===== config.mk =====
export PLATFORM = asap7
export DESIGN_NAME = instr_issue
export DESIGN_NICKNAME = d
export VERILOG_FILES = /design/src/rtl/instr_issue.sv
export SDC_FILE = /design/constraint.sdc
export NUM_CORES = 1
export LEC_CHECK = 0
export BUFFER_PORTS_ARGS = -buffer_cell BUFx2_ASAP7_75t_R
export CORE_ASPECT_RATIO = 0.9
export CORE_MARGIN = 2
export CORE_UTILIZATION = 45
export CORNER = BC
export CTS_CLUSTER_SIZE = 8
export DETAILED_ROUTE_END_ITERATION = 10
export PLACE_DENSITY = 0.74
export REMOVE_ABC_BUFFERS = 1
export SLEW_MARGIN = 30
export SYNTH_ARGS = -nofsm -noshare
export SYNTH_HDL_FRONTEND = slang
export SYNTH_SLANG_ARGS = --single-unit

===== constraint.sdc =====
# times in ps, capacitances in fF
create_clock -name CLK -period 213 [get_ports CLK]
set_input_delay 10.65 -clock CLK [delete_from_list [all_inputs] [get_ports CLK]]
set_output_delay 10.65 -clock CLK [all_outputs]
set_load 5 [all_outputs]

===== src/rtl/instr_issue.sv =====
// Instruction fetch/issue front end: fetches one word per PC, decodes fields, hands them to control.
// Optional macro ILLEGAL_HALT_EN: an illegal opcode halts the core instead of being skipped as a NOP.
module instr_issue #(
  parameter logic [31:0] RESET_PC = 32'd0,
  parameter logic [31:0] PC_STEP  = 32'd4
) (
  input  logic        CLK,
  input  logic        RESET,
  output logic [31:0] PC,
  output logic        IMEM_READ,
  input  logic        IMEM_BUSYWAIT,
  input  logic [31:0] IMEM_DATA,
  input  logic        STALL,
  output logic        INSTR_VALID,
  output logic [7:0]  OPCODE,
  output logic [2:0]  DEST,
  output logic [2:0]  SRC1,
  output logic [2:0]  SRC2,
  output logic [7:0]  IMMEDIATE,
  output logic        ILLEGAL,
  output logic [15:0] ISSUE_COUNT
);

  typedef enum logic [1:0] {
    IDLE  = 2'd0,
    FETCH = 2'd1,
    ISSUE = 2'd2,
    HALT  = 2'd3
  } state_t;

  state_t      r_state;
  state_t      w_next;
  logic [31:0] r_pc;
  logic [31:0] r_ir;
  logic        r_illegal;
  logic [15:0] r_count;
  logic        w_capture;
  logic        w_bad_op;
  logic        w_issue;

  assign w_capture = (r_state == FETCH) && !IMEM_BUSYWAIT;
  assign w_bad_op  = IMEM_DATA[31:24] > 8'd5;
  assign w_issue   = (r_state == ISSUE) && !STALL;

  always_comb begin
    w_next      = r_state;
    IMEM_READ   = 1'b0;
    INSTR_VALID = 1'b0;
    case (r_state)
      IDLE: w_next = FETCH;
      FETCH: begin
        IMEM_READ = 1'b1;
        if (w_capture) begin
          if (w_bad_op) begin
`ifdef ILLEGAL_HALT_EN
            w_next = HALT;
`else
            w_next = FETCH;
`endif
          end else begin
            w_next = ISSUE;
          end
        end
      end
      ISSUE: begin
        INSTR_VALID = 1'b1;
        if (!STALL) w_next = FETCH;
      end
      HALT: w_next = HALT;
      default: w_next = IDLE;
    endcase
  end

  always_ff @(posedge CLK) begin
    if (!RESET) begin
      r_state   <= IDLE;
      r_pc      <= RESET_PC;
      r_ir      <= 32'd0;
      r_illegal <= 1'b0;
      r_count   <= 16'd0;
    end else begin
      r_state <= w_next;
      if (w_capture) r_ir <= IMEM_DATA;
      if (w_capture && w_bad_op) r_illegal <= 1'b1;
      if (w_issue) begin
        r_pc    <= r_pc + PC_STEP;
        r_count <= r_count + 16'd1;
      end
`ifndef ILLEGAL_HALT_EN
      // Illegal word is skipped like a NOP: advance without ever issuing it.
      if (w_capture && w_bad_op) r_pc <= r_pc + PC_STEP;
`endif
    end
  end

  assign PC          = r_pc;
  assign OPCODE      = r_ir[31:24];
  assign DEST        = r_ir[18:16];
  assign SRC1        = r_ir[10:8];
  assign SRC2        = r_ir[2:0];
  assign IMMEDIATE   = r_ir[7:0];
  assign ILLEGAL     = r_illegal;
  assign ISSUE_COUNT = r_count;

endmodule


==> key figures, run 1 <==
CTS
  • Clock tree buffer depth: 2
  • CTS H-tree depth: 3
  • CTS clk-pin slew, worst paths: roughly 22 ps
  • TritonCTS clock tree: built
  • Worst skew pair latency: a little under 50 ps
  • CTS Buf Count: 9
  • CTS root buffer: BUFx4
  • Sink Count: approximately 70

Drt
  • Post-route DRC: 0
  • Via density: 6.74
  • WL per Instance: 1.95 um
  • Post-route ant nets: 0
  • DRT iter0 DRCs: 160
  • Routed wire length: around 1300 um
  • Via count: approximately 4500
  • Pre-Repair DR Iteration Count: 3

Place
  • DP Wirelength: ~950 um
  • Port Buf Inserts: slightly below 100
  • GPL Wtd Cong: 0.548
  • Placed cell count: 608

GRT
  • GRT Total Usage: 0.0700
  • Largest net degree at the start of global routing: 44
  • Vias in the first global route: approximately 4200
  • Remaining global-route overflow: 0
  • First-pass GRT wire length: 2050 um

Floorplan
  • Core Box Area: 113 um^2
  • Ports: about 110
  • DIE AREA: 219 um^2
  • # rows: 37
  • Die W: between 15 and 20 um
  • Die Y: 14.3 um
  • Starting Density: 0.464

Power
  • Pwr dens: ~16000 mW/mm^2
  • Max VDD drop: 5000 uV
  • Static Leak: roughly 46 nW

Synthesis
  • Post-synth ARST share: 0
  • Synth area leaders: DFFHQNx1, AO21x1, INVx1
  • Sequential share of the synthesized area: 0.394
  • Synth Instances: around 430
  • Ys flop type: DFFHQNx1
  • Post-synthesis register bit count: 71
  • Cell Area, Synth: about 53 um^2
  • Synth area leader: DFFHQNx1
  • Commonest cells in the synthesized netlist: INVx1, DFFHQNx1, AO21x1
  • Post-synth top area share: 0.394
  • Syn Area/Cell: 0.123 um^2
  • Distinct cells, synth: 29
  • Most common cell in the netlist: INVx1
  • Ys Warns: 1

STA
  • Tmin final: between 200 and 250 ps
  • Setup Viol. Count Final: 0
  • RSZ-0062 raised after global routing: no
  • Fin Clk Skew: 3.54 ps
  • Slew headroom: 0.736
  • Final Cycle Share: 0.957
  • Max Clock Freq: 4910 MHz
  • Final slew viol count: 0
  • Worst Tran Pin Value: between 80 and 90 ps
  • Final hold violation count: 0

Final layout
  • Final nets: 630
  • N_diodes: 0
  • Ratio of cells with drive above 1 in the final layout: 0.481
  • Area grow syn2layout: 31.9%
  • Non-filler instance count after layout: between 600 and 700
  • Final Util: 0.612

Setup path
  • Required @ worst endpoint: ~250 ps
  • Startpoint types: flip-flop
  • Max FO, Critical Path: 15
  • CP Class: flip-flop to flip-flop
  • Worst Setup End Kind: flip-flop
  • Worst Path Arrival: 245 ps

Run status
  • Outcome: finished clean

Job
  • Max Cap Violations: 0

Hold path
  • Hold Path Class: input port to flip-flop
routing by layer:
| layer | wire (um) | GRT usage | up-vias |
|---|---|---|---|
| M2 | 457 | 0.142 | 2386 |
| M4 | 208 | 0.0524 | 49 |
| M1 | - | - | 1797 |
| M7 | 0 | 0 | - |
| M5 | 26 | 0.0136 | 0 |
| M3 | 619 | 0.135 | 307 |
| M6 | 0 | 0 | 0 |
layout by cell type, fill, tap and decap left out, drive strengths merged, types with 6 or more instances in the layout:
cell type and instances:
BUF 191, OR4 18, DFFHQN 71, OA211 27, NOR2 14, AO21 41, XNOR2 9, AND5 9
OR2 6, INV 76, AND3 20, AND2 28, OAI21 7, OA21 12, OR3 26, OR5 7
NAND2 12, AND4 6
stage by stage:
stage | setup TNS [ps] | worst slack (ps) | hold WS (ps) | total power, mW | instance area (um^2)
2_1_floorplan | -996 | -43.2 | 10.1 | 0.610 | 50.6
3_3_place_gp | 0 | 7.51 | 29.1 | 0.653 | 62.9
3_5_place_dp | 0 | 5.51 | 30.0 | 0.654 | 62.9
4_1_cts | 0 | 6.83 | 0.131 | 1.14 | 69.3
5_1_grt | 0 | 1.06 | 0.958 | 1.16 | 69.4
6_report | 0 | 9.16 | 1.32 | 1.14 | 69.4
worst paths after layout:
kind | start | to | slack [ps] | depth (start not counted)
setup reg to reg | r_state[0] | PC[14] | 9 | 7
hold / removal | IMEM_BUSYWAIT | ILLEGAL | 1 | 4
hold reg to reg | ILLEGAL | ILLEGAL | 36 | 1
setup / recovery | r_state[0] | PC[14] | 9 | 7
cell type report:
| cell class | instances | area, um^2 |
|---|---|---|
| inverters | 73 | 3.19 |
| flip-flops and latches | 71 | 20.7 |
| repair buffers | 180 | 13.8 |
| tie cells | 2 | 0.0875 |
| multi-input cells | 257 | 26.6 |
| clock buffers | 11 | 1.79 |
| well taps | 74 | 2.16 |
| clock inverters | 5 | 1.05 |
| fillers | 565 | 43.9 |
critical path, cell delays in order (launching register included):
cell and delay (ps):
DFFHQNx1 49, INVx1 14, BUFx3 16, OR3x1 28, AOI211x1 16, BUFx6f 20
AND5x1 32, OA21x2 16
state kept, by name, summed over array words and instances, names as in the netlist:
signal / cells
r_ir: 22
r_state: 2
ISSUE_COUNT: 16
PC: 30
ILLEGAL: 1
kinds of logic (layout without fill, tap and decap cells):
logic type | Yosys count | count (layout) | share of synthesized area
buf+inv | 100 | 269 | 0.0998
simple gates | 150 | 150 | 0.271
other cells | 1 | 2 | 0.000832
xor+xnor | 9 | 9 | 0.0274
compound gates | 98 | 98 | 0.207
flops | 71 | 71 | 0.394
power by group:
group / switching, mW / leakage [nW] / internal, mW / total, mW
Sequential: 0.00481 / 11.6 / 0.513 / 0.518
Clock: 0.231 / 2.12 / 0.250 / 0.481
Combinational: 0.0715 / 32.0 / 0.0657 / 0.137
what timing repair did:
item,4_1_cts,5_1_grt
gates resized for setup,0,1
hold buffers,48,0
endpoints found under the hold margin,25,0
setup buffers,0,1
endpoints found under the setup margin,0,3
Power figures use the tool's default switching activity.
==> inputs of run 2 (changes only) <==
--- a/config.mk
+++ b/config.mk
@@ -7,10 +7,9 @@
 export LEC_CHECK = 0
 export BUFFER_PORTS_ARGS = -buffer_cell BUFx2_ASAP7_75t_R
 export CORE_ASPECT_RATIO = 0.9
-export CORE_MARGIN = 2
+export CORE_MARGIN = 1
 export CORE_UTILIZATION = 45
 export CORNER = BC
-export CTS_CLUSTER_SIZE = 8
 export DETAILED_ROUTE_END_ITERATION = 10
 export PLACE_DENSITY = 0.74
 export REMOVE_ABC_BUFFERS = 1
==> key figures, run 2 (same netlist as run 1, synthesis figures left out) <==
Final layout
  • Ratio of cells with drive above 1 in the final layout: 0.476 (-0.00517)
  • Commonest non-fill, non-tap cell in the layout: BUFx2
  • Max reg flops: 30 (unchanged)
  • Area grow syn2layout: 30.1%
  • N_diodes: 0 (unchanged)
  • Most frequent cells in the layout: BUFx2, INVx1, DFFHQNx1
  • Final nets: 626 (-0.63%)
  • Non-filler instance count after layout: 669 (-0.59%)

STA
  • Worst Tran Pin Value: 65.8 ps (-18.6 ps)
  • Post-Route Setup TNS: 0 ps (unchanged)
  • Tmin final: 203 ps (-1.01 ps)
  • Final slew viol count: 0 (unchanged)
  • Fin Clk Skew: 3.24 ps (-0.296 ps)
  • Setup Viol. Count Final: 0 (unchanged)
  • RSZ-0062 raised after global routing: no
  • Final Cycle Share: 0.952 (-0.00476)
  • Final hold violation count: 0 (unchanged)
  • Slew headroom: 0.794 (+0.0583)
  • Worst hold margin: 3.72 ps (+2.40 ps)
  • Max Clock Freq: 4930 MHz (+0.50%)

Job
  • Max Cap Violations: 0 (unchanged)

Drt
  • Post-route DRC: 0 (unchanged)
  • Routed wire length: 1170 um (-11%)
  • DRT iter0 DRCs: 96 (-40%)
  • Post-route ant nets: 0 (unchanged)
  • WL per Instance: 1.75 um (-10%)
  • Via count: 4429 (-2.4%)
  • Via density: 6.62 (-1.8%)
  • Pre-Repair DR Iteration Count: 3 (unchanged)

Place
  • DP Wirelength: 823 um (-13%)
  • Port Buf Inserts: 99 (unchanged)
  • GPL Wtd Cong: 0.549 (about the same)
  • Placed cell count: 604 (-0.66%)

CTS
  • Post-CTS sizing: 0 (unchanged)
  • CTS Buf Count: 9 (unchanged)
  • Sink Count: 71 (unchanged)
  • TritonCTS clock tree: built
  • Post-CTS Setup Bufs: 0 (unchanged)
  • Worst skew pair latency: 48 ps (about the same)
  • CTS clk-pin slew, worst paths: 20 ps (-2 ps)
  • CTS H-tree depth: 3 (unchanged)
  • CTS root buffer: BUFx4
  • Clock tree buffer depth: 2 (unchanged)

Power
  • Combinational Power Share: 0.128 (+0.007)
  • Clock power frac: 0.387 (-0.036)
  • Pwr dens: 15600 mW/mm^2 (-4.6%)
  • Reg power frac: 0.485 (+0.029)
  • Static Leak: 44.8 nW (-2.2%)
  • Net Sw Frac: 0.262 (-0.00814)
  • Max VDD drop: 5310 uV (+6.2%)
  • Internal power: 0.790 mW (-4.8%)
  • Switching pwr: 0.280 mW (-8.7%)

Floorplan
  • Die Y: 12.3 um (-14%)
  • Starting Density: 0.464 (unchanged)
  • # rows: 37 (unchanged)
  • Die W: 13.4 um (-13%)
  • Core Box Area: 113 um^2 (unchanged)
  • DIE AREA: 164 um^2 (-25%)
  • Ports: 112 (unchanged)

GRT
  • GRT Total Usage: 0.0897 (+0.0197)
  • First-pass GRT wire length: 1920 um (-6.4%)
  • Largest net degree at the start of global routing: 47 (+6.8%)
  • Remaining global-route overflow: 0 (unchanged)
  • Vias in the first global route: 4238 (+0.024%)

Setup path
  • Crit path from: ISSUE_COUNT[3]
  • Required @ worst endpoint: 254 ps (about the same)
  • CP endpoint: ISSUE_COUNT[8]
  • Crit-path cells: OR3x1 > OR5x1 > BUFx6f > OR3x1 > NAND2x1 > AND3x1
  • Worst Setup End Kind: flip-flop
  • Critical path's slowest cell: OR5x1
  • CP top delay family: simple AND/OR/NAND/NOR gates
  • Slowest Stage Delay on Critical Path: 54 ps (+5 ps)
  • FF-to-FF setup slack: 10 ps (about the same)
  • Worst reg-to-reg path cell count: 6 (-1)
  • CP Class: flip-flop to flip-flop
  • Startpoint types: flip-flop
  • Crit path buf inv count: 1 (-2)
  • WP depth: 6 (-1)
  • RR Endpoint: ISSUE_COUNT[8]
  • Worst Path Arrival: 244 ps (about the same)
  • Max FO, Critical Path: 9 (-6)
  • Worst R2R Start: ISSUE_COUNT[3]
  • Most used cell, CP: OR3x1

Hold path
  • Hold Path Class: input port to flip-flop

Run status
  • Outcome: finished clean
-- run 2: cell types whose count changed in the layout (fill, tap and decap cells not counted), sizes merged --
cell,previous run,this run
BUF,191,188
CKINVDC,2,1
-- run 2: metrics by stage --
| step | instance area [um^2] | setup slack [ps] | total power, mW | util |
|---|---|---|---|---|
| final | 68.4 | 10.2 | 1.07 | 0.604 |
| after global routing | 68.4 | 5.11 | 1.09 | 0.604 |
| after CTS | 68.4 | 12.1 | 1.07 | 0.603 |
| after detailed placement | 62.6 | 10.3 | 0.653 | 0.553 |
| after global placement | 62.6 | 12.0 | 0.653 | 0.553 |
| after floorplan | 50.6 | -43.2 | 0.610 | - |
-- run 2: worst min-delay path by stage --
stage	start	to	slack (ps)	depth (start not counted)
final	IMEM_DATA[2]	r_ir[2]	4	4
after global routing	IMEM_DATA[3]	r_ir[3]	2	4
after CTS	IMEM_BUSYWAIT	ILLEGAL	0.5	4
after detailed placement	STALL	r_state[0]	29	2
after global placement	STALL	r_state[0]	28	2
after floorplan	RESET	ISSUE_COUNT[10]	10	1
-- run 2: power groups by stage --
stage / logic (mW) / registers, mW / clock network (mW)
6_report: 0.137 / 0.519 / 0.414
5_1_grt: 0.142 / 0.519 / 0.432
4_1_cts: 0.135 / 0.519 / 0.417
3_5_place_dp: 0.115 / 0.538 / 0
3_3_place_gp: 0.114 / 0.538 / 0
2_1_floorplan: 0.0718 / 0.538 / 0
-- run 2: layout make-up --
type / instances / area (um^2)
Sequential cell: 71 / 20.7
Clock inverter: 4 / 0.598
Inverter: 73 / 3.19
Multi-Input combinational cell: 257 / 26.6
Clock buffer: 12 / 1.62
Fill cell: 561 / 44.9
Timing Repair Buffer: 176 / 13.5
Tie cell: 2 / 0.0875
Tap cell: 74 / 2.16
-- run 2: what timing repair did --
| action | in CTS | in global routing |
|---|---|---|
| setup endpoints to repair | 0 | 0 |
| hold endpoints to repair | 30 | 1 |
| hold buffers | 48 | 1 |
-- run 2: layer usage --
| layer | routed length (um) | vias up | track usage |
|---|---|---|---|
| M2 | 433 | 2309 | 0.188 |
| M4 | 160 | 53 | 0.0588 |
| M1 | - | 1789 | - |
| M5 | 41 | 0 | 0.0248 |
| M3 | 535 | 278 | 0.170 |
| M7 | 0 | - | 0 |
| M6 | 0 | 0 | 0 |
-- run 2: worst reg2reg max path, stage delays in order, from the launching register on --
cell      delay [ps]
DFFHQNx1          41
OR3x1             22
OR5x1             54
BUFx6f            27
OR3x1             24
NAND2x1            9
AND3x1            18
